The PDK used here is IHP SG13G2 with a modified .lib file: the timing, capacitance and power values were changed, while the .lef, .gds and wire RC files are unchanged. All results below are for the modified .lib, and differ from what the original PDK gives.

File: config.mk
export PLATFORM = ihp-sg13g2
export DESIGN_NAME = m_seq_ctrl
export DESIGN_NICKNAME = d
export VERILOG_FILES = /design/src/rtl/m_seq_ctrl.sv
export SDC_FILE = /design/constraint.sdc
export NUM_CORES = 1
export LEC_CHECK = 0
export BUFFER_PORTS_ARGS = -buffer_cell sg13g2_buf_2
export CORE_MARGIN = 25
export CORE_UTILIZATION = 45
export CTS_BUF_LIST = sg13g2_buf_4 sg13g2_buf_8
export DETAILED_ROUTE_END_ITERATION = 6
export GPL_TIMING_DRIVEN = 0
export LIB_FILES = /design/modified/sg13g2_stdcell_typ_1p20V_25C.lib
export PLACE_DENSITY = 0.74
export SLEW_MARGIN = 20
export SYNTH_ARGS = -nofsm -noshare
export SYNTH_HDL_FRONTEND = slang
export SYNTH_SLANG_ARGS = --single-unit
export TNS_END_PERCENT = 100
File: constraint.sdc
create_clock -name clk -period 4.6 [get_ports clk]
set_input_delay 0.46 -clock clk [delete_from_list [all_inputs] [get_ports clk]]
set_output_delay 0.46 -clock clk [all_outputs]
set_load 0.05 [all_outputs]
File: src/rtl/m_seq_ctrl.sv
// m_seq_ctrl: sequencer for the RV32M unit. Accepts one M-extension op,
// owns the R/D/Z operand registers, steers the datapath mux selects and
// runs a single-pass multiply or a 32-iteration restoring divide.
`timescale 1ns/1ps

`ifndef MUX_MULTA_LENGTH
`define MUX_MULTA_LENGTH      2
`define MUX_MULTA_ZERO        2'd0
`define MUX_MULTA_R_UNSIGNED  2'd1
`define MUX_MULTA_R_SIGNED    2'd2
`endif

`ifndef MUX_MULTB_LENGTH
`define MUX_MULTB_LENGTH      2
`define MUX_MULTB_ZERO        2'd0
`define MUX_MULTB_D_UNSIGNED  2'd1
`define MUX_MULTB_D_SIGNED    2'd2
`endif

`ifndef MUX_DIV_REM_LENGTH
`define MUX_DIV_REM_LENGTH    1
`define MUX_DIV_REM_Z         1'b0
`define MUX_DIV_REM_R         1'b1
`endif

module m_seq_ctrl (
  input  logic                           clk,
  input  logic                           reset,
  input  logic                           in_valid,
  output logic                           in_ready,
  input  logic [2:0]                     in_funct3,
  input  logic [31:0]                    in_rs1,
  input  logic [31:0]                    in_rs2,
  output logic                           out_valid,
  input  logic                           out_ready,
  output logic [31:0]                    out_result,
  output logic [`MUX_MULTA_LENGTH-1:0]   mux_multA,
  output logic [`MUX_MULTB_LENGTH-1:0]   mux_multB,
  output logic [`MUX_DIV_REM_LENGTH-1:0] mux_div_rem,
  output logic [31:0]                    R,
  output logic [62:0]                    D,
  output logic [31:0]                    Z,
  input  logic [62:0]                    sub_result,
  input  logic [63:0]                    product,
  input  logic [31:0]                    div_rem,
  input  logic [31:0]                    div_rem_neg
);

  typedef enum logic [2:0] {
    S_IDLE = 3'd0,
    S_MUL  = 3'd1,
    S_DIV  = 3'd2,
    S_FIX  = 3'd3,
    S_DONE = 3'd4
  } state_t;

  state_t      state_q, state_d;
  logic [31:0] r_q, r_d;
  logic [62:0] d_q, d_d;
  logic [31:0] z_q, z_d;
  logic [4:0]  cnt_q, cnt_d;
  logic [2:0]  f3_q, f3_d;
  logic        negq_q, negq_d;   // quotient must be negated
  logic        negr_q, negr_d;   // remainder must be negated
  logic [31:0] res_q, res_d;
  logic        ovld_q, ovld_d;

  // Signed DIV/REM take magnitudes; multiplies pass operands through raw.
  logic        signed_div;
  logic [31:0] abs_rs1, abs_rs2;
  logic        sub_ok;
  logic        fix_neg;

  // Only sign bit and low word of the subtract are meaningful to us.
  logic        unused_sub;
  assign unused_sub = ^sub_result[61:32];

  assign R          = r_q;
  assign D          = d_q;
  assign Z          = z_q;
  assign out_result = res_q;
  assign out_valid  = ovld_q;
  assign in_ready   = (state_q == S_IDLE);

  assign signed_div = in_funct3[2] & ~in_funct3[0];
  assign abs_rs1    = (signed_div && in_rs1[31]) ? 32'd0 - in_rs1 : in_rs1;
  assign abs_rs2    = (signed_div && in_rs2[31]) ? 32'd0 - in_rs2 : in_rs2;

  // D[62:32] guard: the 63-bit subtract wraps once D reaches 2^62, so the
  // sign bit alone cannot be trusted while D still has upper bits set.
  assign sub_ok  = (d_q[62:32] == 31'd0) && !sub_result[62];
  assign fix_neg = f3_q[1] ? negr_q : negq_q;

  // State and datapath registers; reset clears everything at once.
  always_ff @(posedge clk or posedge reset) begin
    if (reset) begin
      state_q <= S_IDLE;
      r_q     <= '0;
      d_q     <= '0;
      z_q     <= '0;
      cnt_q   <= '0;
      f3_q    <= '0;
      negq_q  <= 1'b0;
      negr_q  <= 1'b0;
      res_q   <= '0;
      ovld_q  <= 1'b0;
    end else begin
      state_q <= state_d;
      r_q     <= r_d;
      d_q     <= d_d;
      z_q     <= z_d;
      cnt_q   <= cnt_d;
      f3_q    <= f3_d;
      negq_q  <= negq_d;
      negr_q  <= negr_d;
      res_q   <= res_d;
      ovld_q  <= ovld_d;
    end
  end

  // Next-state, register updates and mux selects per state.
  always_comb begin
    state_d     = state_q;
    r_d         = r_q;
    d_d         = d_q;
    z_d         = z_q;
    cnt_d       = cnt_q;
    f3_d        = f3_q;
    negq_d      = negq_q;
    negr_d      = negr_q;
    res_d       = res_q;
    ovld_d      = ovld_q;
    mux_multA   = `MUX_MULTA_ZERO;
    mux_multB   = `MUX_MULTB_ZERO;
    mux_div_rem = `MUX_DIV_REM_Z;

    case (state_q)
      S_IDLE: begin
        if (in_valid) begin
          f3_d   = in_funct3;
          negq_d = signed_div && (in_rs1[31] ^ in_rs2[31]) && (in_rs2 != 32'd0);
          negr_d = signed_div && in_rs1[31];
          r_d    = abs_rs1;
          d_d    = {abs_rs2, 31'd0};
          if (in_funct3[2]) begin
            z_d     = '0;
            cnt_d   = '0;
            state_d = S_DIV;
          end else begin
            state_d = S_MUL;
          end
        end
      end

      S_MUL: begin
        mux_multA = (f3_q[1:0] == 2'b01 || f3_q[1:0] == 2'b10) ?
                    `MUX_MULTA_R_SIGNED : `MUX_MULTA_R_UNSIGNED;
        mux_multB = (f3_q[1:0] == 2'b01) ?
                    `MUX_MULTB_D_SIGNED : `MUX_MULTB_D_UNSIGNED;
        res_d     = (f3_q[1:0] == 2'b00) ? product[31:0] : product[63:32];
        ovld_d    = 1'b1;
        state_d   = S_DONE;
      end

      S_DIV: begin
        if (sub_ok) r_d = sub_result[31:0];
        z_d   = {z_q[30:0], sub_ok};
        d_d   = d_q >> 1;
        cnt_d = cnt_q + 5'd1;
        if (cnt_q == 5'd31) state_d = S_FIX;
      end

      S_FIX: begin
        mux_div_rem = f3_q[1] ? `MUX_DIV_REM_R : `MUX_DIV_REM_Z;
        res_d       = fix_neg ? div_rem_neg : div_rem;
        ovld_d      = 1'b1;
        state_d     = S_DONE;
      end

      S_DONE: begin
        if (out_ready) begin
          ovld_d  = 1'b0;
          state_d = S_IDLE;
        end
      end

      default: begin
        ovld_d  = 1'b0;
        state_d = S_IDLE;
      end
    endcase
  end

endmodule
File: ihp-sg13g2_excerpts/config.mk
# Some lines of ihp-sg13g2/config.mk
# A value set with ?= is a default, which the design's own settings replace.
export DONT_USE_CELLS += \
sg13g2_lgcp_1 \
sg13g2_sighold \
sg13g2_slgcp_1 \
sg13g2_dfrbp_2
export IO_PLACER_V ?= Metal2
export IO_PLACER_H ?= Metal3
export MIN_ROUTING_LAYER    ?= Metal2
export MAX_ROUTING_LAYER    ?= Metal5
File: ihp-sg13g2_excerpts/tech.lef
# Some lines of ihp-sg13g2/lef/sg13g2_tech.lef
LAYER Metal2
  TYPE ROUTING ;
  DIRECTION VERTICAL ;
  PITCH 0.48 ;
  WIDTH 0.20 ;
END Metal2
LAYER Metal3
  TYPE ROUTING ;
  DIRECTION HORIZONTAL ;
  PITCH 0.42 ;
  WIDTH 0.20 ;
END Metal3
LAYER Metal4
  TYPE ROUTING ;
  DIRECTION VERTICAL ;
  PITCH 0.48 ;
  WIDTH 0.20 ;
END Metal4
LAYER Metal5
  TYPE ROUTING ;
  DIRECTION HORIZONTAL ;
  PITCH 0.42 ;
  WIDTH 0.20 ;
END Metal5
# Some lines of ihp-sg13g2/lef/sg13g2_stdcell.lef
SITE CoreSite
  CLASS CORE ;
  SIZE 0.48 BY 3.78 ;
END CoreSite
File: ihp-sg13g2_excerpts/setRC.tcl
# Some lines of ihp-sg13g2/setRC.tcl
# kohm/um and pF/um, for estimates until the routed wires are extracted.
set_layer_rc -layer Metal2 -resistance 2.53519E-03 -capacitance 1.69121E-04
set_layer_rc -layer Metal3 -resistance 1.54329E-03 -capacitance 1.82832E-04
set_layer_rc -layer Metal4 -resistance 6.31424E-04 -capacitance 1.66454E-04
set_layer_rc -layer Metal5 -resistance 6.84051E-04 -capacitance 8.57431E-05
set_wire_rc -signal -resistance 2.07259E-03 -capacitance 1.73072E-04
set_wire_rc -clock -resistance 2.48603E-03 -capacitance 1.44812E-04
File: ihp-sg13g2_excerpts/modified/cells.lib
/* modified .lib: these are not the original PDK's values */
/* An excerpt, not the whole library; the values are the modified ones that the flow read. Cells:
   for some kinds of gate, the type with the most total area after synthesis. Some cells of the
   worst setup path after layout are included. Some of that path's arcs have their delay table, with
   only the index points near the path's slews and loads. The other tables are samples, cut to their
   first index points. Everything else is left out. */
/* /design/modified/sg13g2_stdcell_typ_1p20V_25C.lib (modified) */
library (sg13g2_stdcell_typ_1p20V_25C) {
  delay_model : table_lookup;
  capacitive_load_unit (1,pf);
  leakage_power_unit : "1pW";
  time_unit : "1ns";
  voltage_unit : "1V";
  nom_voltage : 1.2;
  power_lut_template (POWER_7x7ds1) {
    variable_1 : input_transition_time;
    variable_2 : total_output_net_capacitance;
  }
  lu_table_template (TIMING_DELAY_7x7ds1) {
    variable_1 : input_net_transition;
    variable_2 : total_output_net_capacitance;
  }
  power_lut_template (passive_POWER_7x1ds1) {
    variable_1 : input_transition_time;
  }
  cell (sg13g2_a22oi_1) {
    area : 10.8486;
    cell_leakage_power : 119.424;
    pin (Y) {
      direction : "output";
      function : "!((A1*A2)+(B1*B2))";
      timing () {
        related_pin : "A1";
        timing_sense : negative_unate;
        timing_type : combinational;
        cell_rise (TIMING_DELAY_7x7ds1) {
          index_1 ("0.0186, 0.0966");
          index_2 ("0.001, 0.0234");
          values ( \
            "0.0605643, 0.207816", \
            "0.0918714, 0.245119" \
          );
        }
      }
    }
    pin (A1) {
      direction : "input";
      capacitance : 0.00297947;
      rise_capacitance : 0.00295735;
      fall_capacitance : 0.00300158;
    }
    pin (A2) {
      direction : "input";
      capacitance : 0.00297186;
      rise_capacitance : 0.00302118;
      fall_capacitance : 0.00292256;
    }
    pin (B1) {
      direction : "input";
      capacitance : 0.00291636;
      rise_capacitance : 0.00304805;
      fall_capacitance : 0.00278467;
    }
    pin (B2) {
      direction : "input";
      capacitance : 0.00289477;
      rise_capacitance : 0.00295564;
      fall_capacitance : 0.00283392;
    }
  }
  cell (sg13g2_and2_1) {
    area : 9.072;
    cell_leakage_power : 138.986;
    pin (X) {
      direction : "output";
      function : "(A*B)";
      timing () {
        related_pin : "A";
        timing_sense : positive_unate;
        timing_type : combinational;
        cell_rise (TIMING_DELAY_7x7ds1) {
          index_1 ("0.0186, 0.0966, 0.174");
          index_2 ("0.001, 0.0234, 0.039");
          values ( \
            "0.0596677, 0.121574, 0.160907", \
            "0.0886385, 0.151421, 0.190685", \
            "0.10765, 0.171176, 0.210643" \
          );
        }
      }
    }
    pin (A) {
      direction : "input";
      capacitance : 0.00231373;
      rise_capacitance : 0.00231538;
      fall_capacitance : 0.00231207;
    }
    pin (B) {
      direction : "input";
      capacitance : 0.00230787;
      rise_capacitance : 0.00235644;
      fall_capacitance : 0.00225929;
    }
  }
  cell (sg13g2_buf_1) {
    area : 7.2576;
    cell_leakage_power : 63.9839;
    pin (X) {
      direction : "output";
      function : "A";
      timing () {
        related_pin : "A";
        timing_sense : positive_unate;
        timing_type : combinational;
        cell_rise (TIMING_DELAY_7x7ds1) {
          index_1 ("0.0186, 0.0966, 0.174");
          index_2 ("0.001, 0.0234, 0.039, 0.0648");
          values ( \
            "0.0497009, 0.115315, 0.158891, 0.230819", \
            "0.0829743, 0.149228, 0.192875, 0.26469", \
            "0.103788, 0.170779, 0.214343, 0.286279" \
          );
        }
      }
    }
    pin (A) {
      direction : "input";
      capacitance : 0.00194652;
      rise_capacitance : 0.00197175;
      fall_capacitance : 0.00192128;
    }
  }
  cell (sg13g2_buf_2) {
    area : 9.072;
    pin (X) {
      direction : "output";
      function : "A";
      timing () {
        related_pin : "A";
        timing_sense : positive_unate;
        timing_type : combinational;
        cell_rise (TIMING_DELAY_7x7ds1) {
          index_1 ("0.0186, 0.0966");
          index_2 ("0.001, 0.0468, 0.078");
          values ( \
            "0.0560683, 0.126202, 0.169967", \
            "0.0935084, 0.164723, 0.20844" \
          );
        }
        cell_fall (TIMING_DELAY_7x7ds1) {
          index_1 ("0.0186, 0.0966, 0.174");
          index_2 ("0.0468, 0.078, 0.1296");
          values ( \
            "0.122568, 0.157706, 0.215185", \
            "0.160149, 0.195372, 0.252816", \
            "0.185907, 0.221283, 0.278717" \
          );
        }
      }
    }
    pin (A) {
      direction : "input";
      capacitance : 0.00225256;
      rise_capacitance : 0.00229018;
      fall_capacitance : 0.00221495;
    }
  }
  cell (sg13g2_dfrbpq_1) {
    area : 48.9888;
    cell_leakage_power : 546.252;
    pin (Q) {
      direction : "output";
      function : "IQ";
      timing () {
        related_pin : "CLK";
        timing_sense : non_unate;
        timing_type : rising_edge;
        cell_rise (TIMING_DELAY_7x7ds1) {
          index_1 ("0.0186, 0.0966");
          index_2 ("0.001, 0.0234");
          values ( \
            "0.14537, 0.206047", \
            "0.180311, 0.241523" \
          );
        }
      }
    }
    pin (CLK) {
      direction : "input";
      capacitance : 0.00246502;
      rise_capacitance : 0.00264272;
      fall_capacitance : 0.00225769;
      internal_power () {
        rise_power (passive_POWER_7x1ds1) {
          index_1 ("0.0186, 0.0966, 0.174");
          values ( \
            "0.00961072, 0.00927463, 0.0092976" \
          );
        }
      }
    }
    pin (D) {
      direction : "input";
      capacitance : 0.00126346;
      rise_capacitance : 0.00125448;
      fall_capacitance : 0.00127245;
    }
    pin (RESET_B) {
      direction : "input";
      capacitance : 0.00452713;
      rise_capacitance : 0.00453597;
      fall_capacitance : 0.00451976;
    }
    ff (IQ,IQN) {
      clear : "RESET_B'";
      clocked_on : "CLK";
      next_state : "D";
    }
  }
  cell (sg13g2_inv_1) {
    area : 5.4432;
    cell_leakage_power : 45.3623;
    pin (Y) {
      direction : "output";
      function : "!(A)";
      timing () {
        related_pin : "A";
        timing_sense : negative_unate;
        timing_type : combinational;
        cell_rise (TIMING_DELAY_7x7ds1) {
          index_1 ("0.0186, 0.0966");
          index_2 ("0.001, 0.0234, 0.039");
          values ( \
            "0.0226212, 0.0933866, 0.140951", \
            "0.0438167, 0.140117, 0.189576" \
          );
        }
      }
    }
    pin (A) {
      direction : "input";
      capacitance : 0.0025807;
      rise_capacitance : 0.00262728;
      fall_capacitance : 0.00253414;
    }
  }
  cell (sg13g2_mux2_1) {
    area : 18.144;
    cell_leakage_power : 189.681;
    pin (X) {
      direction : "output";
      function : "(!S*A0)+(S*A1)";
      timing () {
        related_pin : "A0";
        timing_sense : positive_unate;
        timing_type : combinational;
        cell_rise (TIMING_DELAY_7x7ds1) {
          index_1 ("0.0186, 0.0966, 0.174");
          index_2 ("0.001, 0.0234, 0.039");
          values ( \
            "0.0762072, 0.144328, 0.187146", \
            "0.110464, 0.178905, 0.221816", \
            "0.133775, 0.203078, 0.246127" \
          );
        }
      }
      internal_power () {
        related_pin : "S";
        rise_power (POWER_7x7ds1) {
          index_1 ("0.0186, 0.0966, 0.174");
          index_2 ("0.001, 0.0234");
          values ( \
            "0.00662604, 0.00690388", \
            "0.00655936, 0.00682311", \
            "0.00653659, 0.00674865" \
          );
        }
      }
    }
    pin (A0) {
      direction : "input";
      capacitance : 0.00236347;
      rise_capacitance : 0.00239956;
      fall_capacitance : 0.00232737;
    }
    pin (A1) {
      direction : "input";
      capacitance : 0.00245192;
      rise_capacitance : 0.00248787;
      fall_capacitance : 0.00241597;
    }
    pin (S) {
      direction : "input";
      capacitance : 0.00429276;
      rise_capacitance : 0.0043321;
      fall_capacitance : 0.00425343;
    }
  }
  cell (sg13g2_nand2_1) {
    area : 7.2576;
    cell_leakage_power : 67.4338;
    pin (Y) {
      direction : "output";
      function : "!(A*B)";
      timing () {
        related_pin : "A";
        timing_sense : negative_unate;
        timing_type : combinational;
        cell_rise (TIMING_DELAY_7x7ds1) {
          index_1 ("0.0186, 0.0966, 0.174");
          index_2 ("0.001, 0.0234");
          values ( \
            "0.0195375, 0.0746999", \
            "0.0375868, 0.111381", \
            "0.0465942, 0.140445" \
          );
        }
      }
    }
    pin (A) {
      direction : "input";
      capacitance : 0.00207787;
      rise_capacitance : 0.0021079;
      fall_capacitance : 0.00204784;
    }
    pin (B) {
      direction : "input";
      capacitance : 0.00214425;
      rise_capacitance : 0.00222914;
      fall_capacitance : 0.00205934;
    }
  }
  cell (sg13g2_nor2_1) {
    area : 7.2576;
    cell_leakage_power : 56.388;
    pin (Y) {
      direction : "output";
      function : "!(A+B)";
    }
    pin (A) {
      direction : "input";
      capacitance : 0.00200685;
      rise_capacitance : 0.00198804;
      fall_capacitance : 0.00202566;
    }
    pin (B) {
      direction : "input";
      capacitance : 0.00192658;
      rise_capacitance : 0.00197523;
      fall_capacitance : 0.00187792;
    }
  }
  cell (sg13g2_nor3_1) {
    area : 9.072;
    pin (Y) {
      direction : "output";
      function : "!(A+B+C)";
      timing () {
        related_pin : "A";
        timing_sense : negative_unate;
        timing_type : combinational;
        cell_fall (TIMING_DELAY_7x7ds1) {
          index_1 ("0.0966, 0.174");
          index_2 ("0.001, 0.0234, 0.039");
          values ( \
            "0.0389438, 0.0829442, 0.106577", \
            "0.0511379, 0.106778, 0.134213" \
          );
        }
      }
    }
    pin (A) {
      direction : "input";
      capacitance : 0.00198725;
      rise_capacitance : 0.00196029;
      fall_capacitance : 0.0020142;
    }
    pin (B) {
      direction : "input";
      capacitance : 0.00199469;
      rise_capacitance : 0.00198835;
      fall_capacitance : 0.00200104;
    }
    pin (C) {
      direction : "input";
      capacitance : 0.00191318;
      rise_capacitance : 0.00196428;
      fall_capacitance : 0.00186208;
    }
  }
  cell (sg13g2_o21ai_1) {
    area : 9.072;
    cell_leakage_power : 96.2464;
    pin (Y) {
      direction : "output";
      function : "!((A1+A2)*B1)";
      timing () {
        related_pin : "A1";
        timing_sense : negative_unate;
        timing_type : combinational;
        cell_rise (TIMING_DELAY_7x7ds1) {
          index_1 ("0.0186, 0.0966, 0.174");
          index_2 ("0.001, 0.0234");
          values ( \
            "0.0641678, 0.214682", \
            "0.0915344, 0.245791", \
            "0.109329, 0.272414" \
          );
        }
      }
      internal_power () {
        related_pin : "B1";
        rise_power (POWER_7x7ds1) {
          index_1 ("0.0186, 0.0966");
          index_2 ("0.001, 0.0234, 0.039");
          values ( \
            "0.00107021, 0.00139475, 0.00138993", \
            "0.000973288, 0.00124559, 0.00127022" \
          );
        }
      }
    }
    pin (A1) {
      direction : "input";
      capacitance : 0.00256238;
      rise_capacitance : 0.00263278;
      fall_capacitance : 0.00249198;
    }
    pin (A2) {
      direction : "input";
      capacitance : 0.00253886;
      rise_capacitance : 0.00268093;
      fall_capacitance : 0.00239678;
    }
    pin (B1) {
      direction : "input";
      capacitance : 0.00243932;
      rise_capacitance : 0.00250771;
      fall_capacitance : 0.00237093;
    }
  }
  cell (sg13g2_or3_1) {
    area : 12.7008;
    cell_leakage_power : 76.8115;
    pin (X) {
      direction : "output";
      function : "(A+B+C)";
      timing () {
        related_pin : "A";
        timing_sense : positive_unate;
        timing_type : combinational;
        cell_rise (TIMING_DELAY_7x7ds1) {
          index_1 ("0.0186, 0.0966");
          index_2 ("0.001, 0.0234");
          values ( \
            "0.0619741, 0.126909", \
            "0.101224, 0.166538" \
          );
        }
      }
    }
    pin (A) {
      direction : "input";
      capacitance : 0.00210133;
      rise_capacitance : 0.0021099;
      fall_capacitance : 0.00209276;
    }
    pin (B) {
      direction : "input";
      capacitance : 0.00204738;
      rise_capacitance : 0.00207715;
      fall_capacitance : 0.00201761;
    }
    pin (C) {
      direction : "input";
      capacitance : 0.00194649;
      rise_capacitance : 0.00202451;
      fall_capacitance : 0.00186849;
    }
  }
  cell (sg13g2_xnor2_1) {
    area : 14.5152;
    cell_leakage_power : 202.558;
    pin (Y) {
      direction : "output";
      function : "!(A^B)";
      timing () {
        related_pin : "A";
        timing_sense : non_unate;
        timing_type : combinational;
        cell_rise (TIMING_DELAY_7x7ds1) {
          index_1 ("0.0186, 0.0966, 0.174");
          index_2 ("0.001, 0.0234, 0.039");
          values ( \
            "0.0462367, 0.158453, 0.234895", \
            "0.0696471, 0.185796, 0.262547", \
            "0.0841901, 0.209412, 0.286827" \
          );
        }
      }
    }
    pin (A) {
      direction : "input";
      capacitance : 0.00416012;
      rise_capacitance : 0.00418469;
      fall_capacitance : 0.00413556;
    }
    pin (B) {
      direction : "input";
      capacitance : 0.00376535;
      rise_capacitance : 0.00378111;
      fall_capacitance : 0.00374959;
    }
  }
}
Results with the modified .lib:
Yosys cells after proc, flatten, opt, wreduce, memory -nomap -nowiden
Index checks and enable logic that the tools add are counted.
{ "totals": {"register_bits": 172, "inputBits": 262, "out_inout_bits": 166} }
{ "classes": {"n_addsub": 3, "n_eq_ne": 12, "muxes": 30, "n_bitwise": 4, "n_reduce_logical": 21} }
{ "op_table": {"columns": ["cell", "count"], "rows": [
  ["32-bit 2-to-1 mux", 8],
  ["32-bit case mux with 2 select lines", 3],
  ["63-bit case mux with 2 select lines", 1],
  ["1-bit by 32-bit subtractor with 32-bit output (first input constant)", 2],
  ["63-bit 2-to-1 mux", 1],
  ["32-bit nonzero test", 1],
  ["31-bit zero test", 1],
  ["3-bit case mux with 4 select lines", 1],
  ["2-bit 2-to-1 mux", 5],
  ["5-bit 2-to-1 mux", 2],
  ["5-bit case mux with 2 select lines", 1],
  ["3-bit 2-to-1 mux", 3],
  ["3-bit AND reduction", 3],
  ["2-bit != test (second input constant)", 4],
  ["3-bit by 2-bit == test with 1-bit output (second input constant)", 2],
  ["2-bit AND reduction", 3],
  ["5-bit by 1-bit adder with 5-bit output (second input constant)", 1],
  ["5-bit == test (second input constant)", 1],
  ["1-bit logical AND", 5],
  ["1-bit 2-to-1 mux", 4],
  ["2-bit nonzero test", 2],
  ["2-bit OR reduction", 2],
  ["3-bit by 1-bit == test with 1-bit output (second input constant)", 1],
  ["3-bit == test (second input constant)", 1],
  ["11 further kinds", 12]
]} }

Longest topological paths before layout
{ "depth": {"word_depth": 6, "depth_mapped": 10} }

Worst setup path before layout
Ideal clock, no wire load.
{ "synth_timing": {"path_type": "input to register", "startpoint": "in in_rs1[1]", "endpoint": "reg r_q[20] (netlist: R[20])", "setup_ns": 0.118, "arrival_time_ns": 1.250, "required_time_ns": 4.482, "path_slack_ns": 3.232, "cell_stages": 7, "n_path_buf": 1, "path_cell_list": "nor4_2 > nand4_1 > buf_4 > nor4_1 > mux2_1 > a221oi_1 > a21oi_1"} }
{ "synth_between": {"elab_chain_len": 4} }
{ "synth_lines": {"columns": ["item", "line", "source"], "rows": [
  ["from (decl)", "32", "input logic [31:0] in_rs1,"],
  ["1-bit by 32-bit subtractor with 32-bit output", "86", "assign abs_rs1 = (signed_div && in_rs1[31]) ? 32'd0 - in_rs1 : in_rs1;"],
  ["32-bit 2-to-1 mux", "86", null],
  ["32-bit 2-to-1 mux", "139", "if (in_valid) begin"],
  ["32-bit case mux with 2 select lines", "137", "case (state_q)"],
  ["to (signal assigned)", "109", "r_q <= r_d;"],
  ["to (decl)", "58", "logic [31:0] r_q, r_d;"]
]} }
No other way between the ends. The select of a mux whose other input is x is not followed.
A chain may end at the register's enable or synchronous reset.

Final worst setup path
{ "layout_timing": {"startpoint": "reg state_q[1]", "endpoint": "out mux_multB[0]"} }
{ "layout_between": {"elab_chain_len": 2} }
{ "layout_lines": {"columns": ["item", "line", "source"], "rows": [
  ["from (decl)", "57", "state_t state_q, state_d;"],
  ["from (signal assigned)", "108", "state_q <= state_d;"],
  ["3-bit by 1-bit == test with 1-bit output", "137", null],
  ["2-bit 2-to-1 mux", "137", null],
  ["to (decl)", "38", "output logic [`MUX_MULTB_LENGTH-1:0] mux_multB,"]
]} }
No other way between the ends.

The excerpt's cells in the synthesized netlist
{ "synth_cell_usage": {"columns": ["cell", "count", "area_um2"], "rows": [
  ["dfrbpq_1", 172, 8426.1],
  ["o21ai_1", 131, 1188.4],
  ["mux2_1", 60, 1088.6],
  ["nand2_1", 133, 965.3],
  ["a22oi_1", 86, 933.0],
  ["inv_1", 99, 538.9],
  ["xnor2_1", 35, 508.0],
  ["nor2_1", 59, 428.2],
  ["buf_1", 54, 391.9],
  ["nor3_1", 34, 308.4],
  ["buf_2", 30, 272.2],
  ["or3_1", 8, 101.6],
  ["and2_1", 9, 81.6],
  ["other types (18)", 209, 2367.8],
  ["all cells", 1119, 17600.1]
]} }

Slew, load and delay along the final worst setup path
Loads are pin plus wire capacitance. Wire resistance can move a delay away from a plain table lookup.
{ "layout_launch": {"path_type": "register to output", "launch_clk_at_ns": 0.2864} }
{ "layout_path_arcs": {"columns": ["cell", "pins", "edges", "wire_delay_in_ns", "in_slew_ns", "load_cap_pF", "cell_delay_ns"], "rows": [
  ["dfrbpq_1", "CLK->Q", "rise->rise", 0.0000, 0.0246, 0.0133, 0.1813],
  ["buf_2", "A->X", "rise->rise", 0.0001, 0.0583, 0.0218, 0.1070],
  ["buf_1", "A->X", "rise->rise", 0.0002, 0.0551, 0.0389, 0.1741],
  ["buf_1", "A->X", "rise->rise", 0.0005, 0.1636, 0.0236, 0.1683],
  ["buf_1", "A->X", "rise->rise", 0.0002, 0.1032, 0.0404, 0.1983],
  ["buf_1", "A->X", "rise->rise", 0.0002, 0.1698, 0.0147, 0.1435],
  ["buf_1", "A->X", "rise->rise", 0.0000, 0.0705, 0.0363, 0.1737],
  ["nor3_1", "A->Y", "rise->fall", 0.0003, 0.1534, 0.0047, 0.0566],
  ["buf_2", "A->X", "fall->fall", 0.0000, 0.0364, 0.0647, 0.1499]
]} }
{ "layout_path_end": {"arrival_time_ns": 1.6431, "required_time_ns": 4.1400, "path_slack_ns": 2.4969} }

Results with the modified .lib:
==> summary.txt <==
Timing
  – Final worst path period share: 0.457
  – Slew @ Worst Pin: 0.285 ns
  – # setup viols final: 0
  – Final Max Tran Viols: 0
  – Max-slew headroom: 0.886
  – Tmin final: 2.10 ns
  – RSZ-0062 raised after global routing: no
  – Setup Skew: 0.0104 ns
  – Final Hold Vio Count: 0
  – Max-fanout violation count: 1
  – Fmax: 475 MHz

Final layout
  – Most frequent cells in the layout: buf_2, dfrbpq_1, buf_1
  – Most common cell after layout, fill and taps aside: buf_2
  – Fin nets: 1929
  – Area growth syn-to-layout: 31.5%
  – ANT cells: 0
  – Cell Count, Final, Fillers Out: 1677
  – Share of layout cells above drive strength 1: 0.294

Logic synthesis
  – Synth Flop Type: dfrbpq_1
  – Gate Count Post-Synth: 1119
  – Syn_nets: 1381
  – Sequential-to-total area share from yosys stat: 0.479
  – Synth unique cells: 31
  – Synthesized flop and latch total: 172
  – Mapped Avg Cell Area: 15.7 µm²
  – Yosys warns: 1
  – Synthesized area: 17600 µm²

Min path
  – Hold path endpoint: R[19]$_DFFE_PP0P_
  – Hold WC Path Type: flop to flop
  – Hold wc startpoint: R[19]$_DFFE_PP0P_
  – WHS Path Cells: 2

Pwr
  – Net Sw Power: 2.33 mW
  – Combinational share of power: 0.397
  – Clock network fraction of design power: 0.188
  – PnR Total Power: 6.06 mW
  – Leakage power: 978 nW
  – VDD IR-drop max: 5300 µV
  – Sw Share: 0.384
  – Int Power: 3.73 mW
  – Pwr/cell area: 262 nW/µm²
  – Seq pwr share: 0.415

Outcome
  – Failing checks: fanout limit
  – Status: complete, but fails checks

Setup path
  – Data required, critical path: 4.14 ns
  – Worst Path Buf+Inv: 7
  – Cell with the most instances on the worst path: buf_1
  – CP startpoint kind: flop
  – Setup CP Type: flop to output port
  – CP peak stage delay: 0.20 ns
  – Slowest-stage cell, CP: buf_1
  – Crit-path cells: buf_2 -> buf_1 -> buf_1 -> buf_1 -> buf_1 -> buf_1 -> nor3_1 -> buf_2
  – Critical Path AT: 1.64 ns
  – CP delay by family, top: buffers and inverters
  – RR Startpoint: state_q[1]$_DFFE_PP0P_
  – Critical path capture point type: output port
  – Worst reg-to-reg path cell count: 10
  – R2r endpoint: R[0]$_DFFE_PP0P_
  – Critical-path maximum fanout: 8
  – Reg2reg setup slack: 2.70 ns

Global route
  – Total congestion overflow: 0
  – Largest net degree at the start of global routing: 17
  – First-pass GRT wire length: 82.6 mm
  – Global-route usage over all layers: 0.120
  – Initial antenna violation count: 0
  – Number of global-route vias before repair: 10600

Clock tree
  – Num Clock Sinks: 172
  – Post-CTS setup buffers: 0
  – PostCTS Resize Cnt: 0
  – Hold_buf cts: 0
  – H-tree levels: 5
  – Deepest clock path buffer count: 3
  – Total CTS buffers: 49
  – Clock root cell: buf_8
  – CTS tree: built
  – Worst-skew pair later-pin latency: 0.30 ns
  – Reg clk slew, reported paths: 0.03 ns

Placed design
  – GP Congestion: 0.646
  – Port bufs: 396
  – HPWL after DPL: 48.3 mm
  – Placed cell count: 1616

Floorplanning
  – Num ports: 428
  – Num rows: 51
  – Initial core utilization: 0.463
  – Die W: 248 µm
  – DIE AREA: 61400 µm²
  – Core area: 38000 µm²
  – Die Height: 248 µm
  – Tapcell count: 0

Routing
  – Metal3 Routed Length: 28.6 mm
  – Drt wl/cell: 34.6 µm
  – Metal4 routed WL: 1.83 mm
  – Post-Route WL: 58.0 mm
  – Detailed-route vias per instance: 6.19
  – DRC viols: 0
  – Metal2 WL: 27.6 mm
  – DRT Pass-1 Iters: 5
  – Post-route ant nets: 0
  – Initial DRC count: 707
  – Vias: 10400

Job
  – Max Cap Viol: 0
logic make-up after synthesis:
family | Yosys count | synth area share
multiplexers | 60 | 0.0619
XOR/XNOR | 46 | 0.0379
buffers and inverters | 191 | 0.0777
AND/OR/NAND/NOR | 371 | 0.185
flip-flops | 172 | 0.479
AO/OA/AOI/OAI | 279 | 0.159
layout make-up:
| class | count | area, µm² |
|---|---|---|
| Clock buffer | 49 | 1160 |
| Buffer | 92 | 829 |
| Multi-Input combinational cell | 756 | 7810 |
| Sequential cell | 172 | 8430 |
| Fill cell | 2042 | 14900 |
| Timing Repair Buffer | 497 | 4330 |
| Inverter | 99 | 539 |
| Clock inverter | 12 | 65.3 |
synth_stat cells (7+ instances only):
cell | n | area, µm²
a21oi_1 | 39 | 354
a221oi_1 | 18 | 261
a22oi_1 | 86 | 933
and2_1 | 9 | 81.6
buf_1 | 54 | 392
buf_2 | 30 | 272
dfrbpq_1 | 172 | 8430
inv_1 | 99 | 539
mux2_1 | 60 | 1090
nand2_1 | 133 | 965
nand2b_1 | 12 | 109
nand3_1 | 54 | 490
nand4_1 | 7 | 76.2
nor2_1 | 59 | 428
nor3_1 | 34 | 308
nor4_1 | 18 | 196
o21ai_1 | 131 | 1190
or2_1 | 8 | 72.6
or3_1 | 8 | 102
xnor2_1 | 35 | 508
xor2_1 | 11 | 160
worst reg2reg max path: stages (launching register included):
cell,delay [ns]
dfrbpq_1,0.18
buf_2,0.11
buf_1,0.17
nand2_1,0.12
nor4_2,0.20
or2_1,0.12
buf_4,0.10
buf_1,0.25
buf_8,0.15
buf_1,0.19
mux2_1,0.20
per-stage QoR:
| step | utilization | TNS (ns) | worst slack, ns | hold slack (ns) | instance area [µm²] |
|---|---|---|---|---|---|
| after floorplan | - | 0 | 1.12 | 0.242 | 17600 |
| after global routing | 0.609 | 0 | 2.34 | 0.268 | 23100 |
| final | 0.609 | 0 | 2.50 | 0.253 | 23100 |
| after detailed placement | 0.577 | 0 | 2.46 | 0.248 | 21900 |
| after global placement | 0.557 | -32.56 | -0.249 | 0.242 | 21200 |
| after CTS | 0.609 | 0 | 2.47 | 0.252 | 23100 |
how the worst max path moves through the flow:
stage / end / from / cells after the start
2_1_floorplan: D[0]$_DFFE_PP0P_ / reset / 1
3_3_place_gp: D[48]$_DFFE_PP0P_ / reset / 2
3_5_place_dp: R[0]$_DFFE_PP0P_ / sub_result[62] / 10
4_1_cts: mux_multB[0] / state_q[1]$_DFFE_PP0P_ / 8
5_1_grt: mux_multB[0] / state_q[1]$_DFFE_PP0P_ / 8
6_report: mux_multB[0] / state_q[1]$_DFFE_PP0P_ / 8
routing by layer:
layer	global-route usage	share of wire	up-vias
Metal1	-	-	5125
Metal2	0.270	0.48	4964
Metal3	0.212	0.49	293
Metal4	0.00414	0.031	4
Metal5	0	0.00036	-
registers in the layout, indices dropped and copies added, names as in the netlist:
signal and cells:
out_result 32, negr_q 1, state_q 3, out_valid 1, cnt_q 5, f3_q 2, negq_q 1, D 63
R 32, Z 32
power groups by stage:
stage	clock, mW	sequential [mW]	combinational (mW)
floorplan	0	3.18	0.795
global placement	0	2.54	2.25
detailed placement	0	2.52	2.39
CTS	1.14	2.51	2.40
global route	1.21	2.56	2.58
finish	1.14	2.52	2.40
Note: power is estimated with default switching activity, not from simulation.
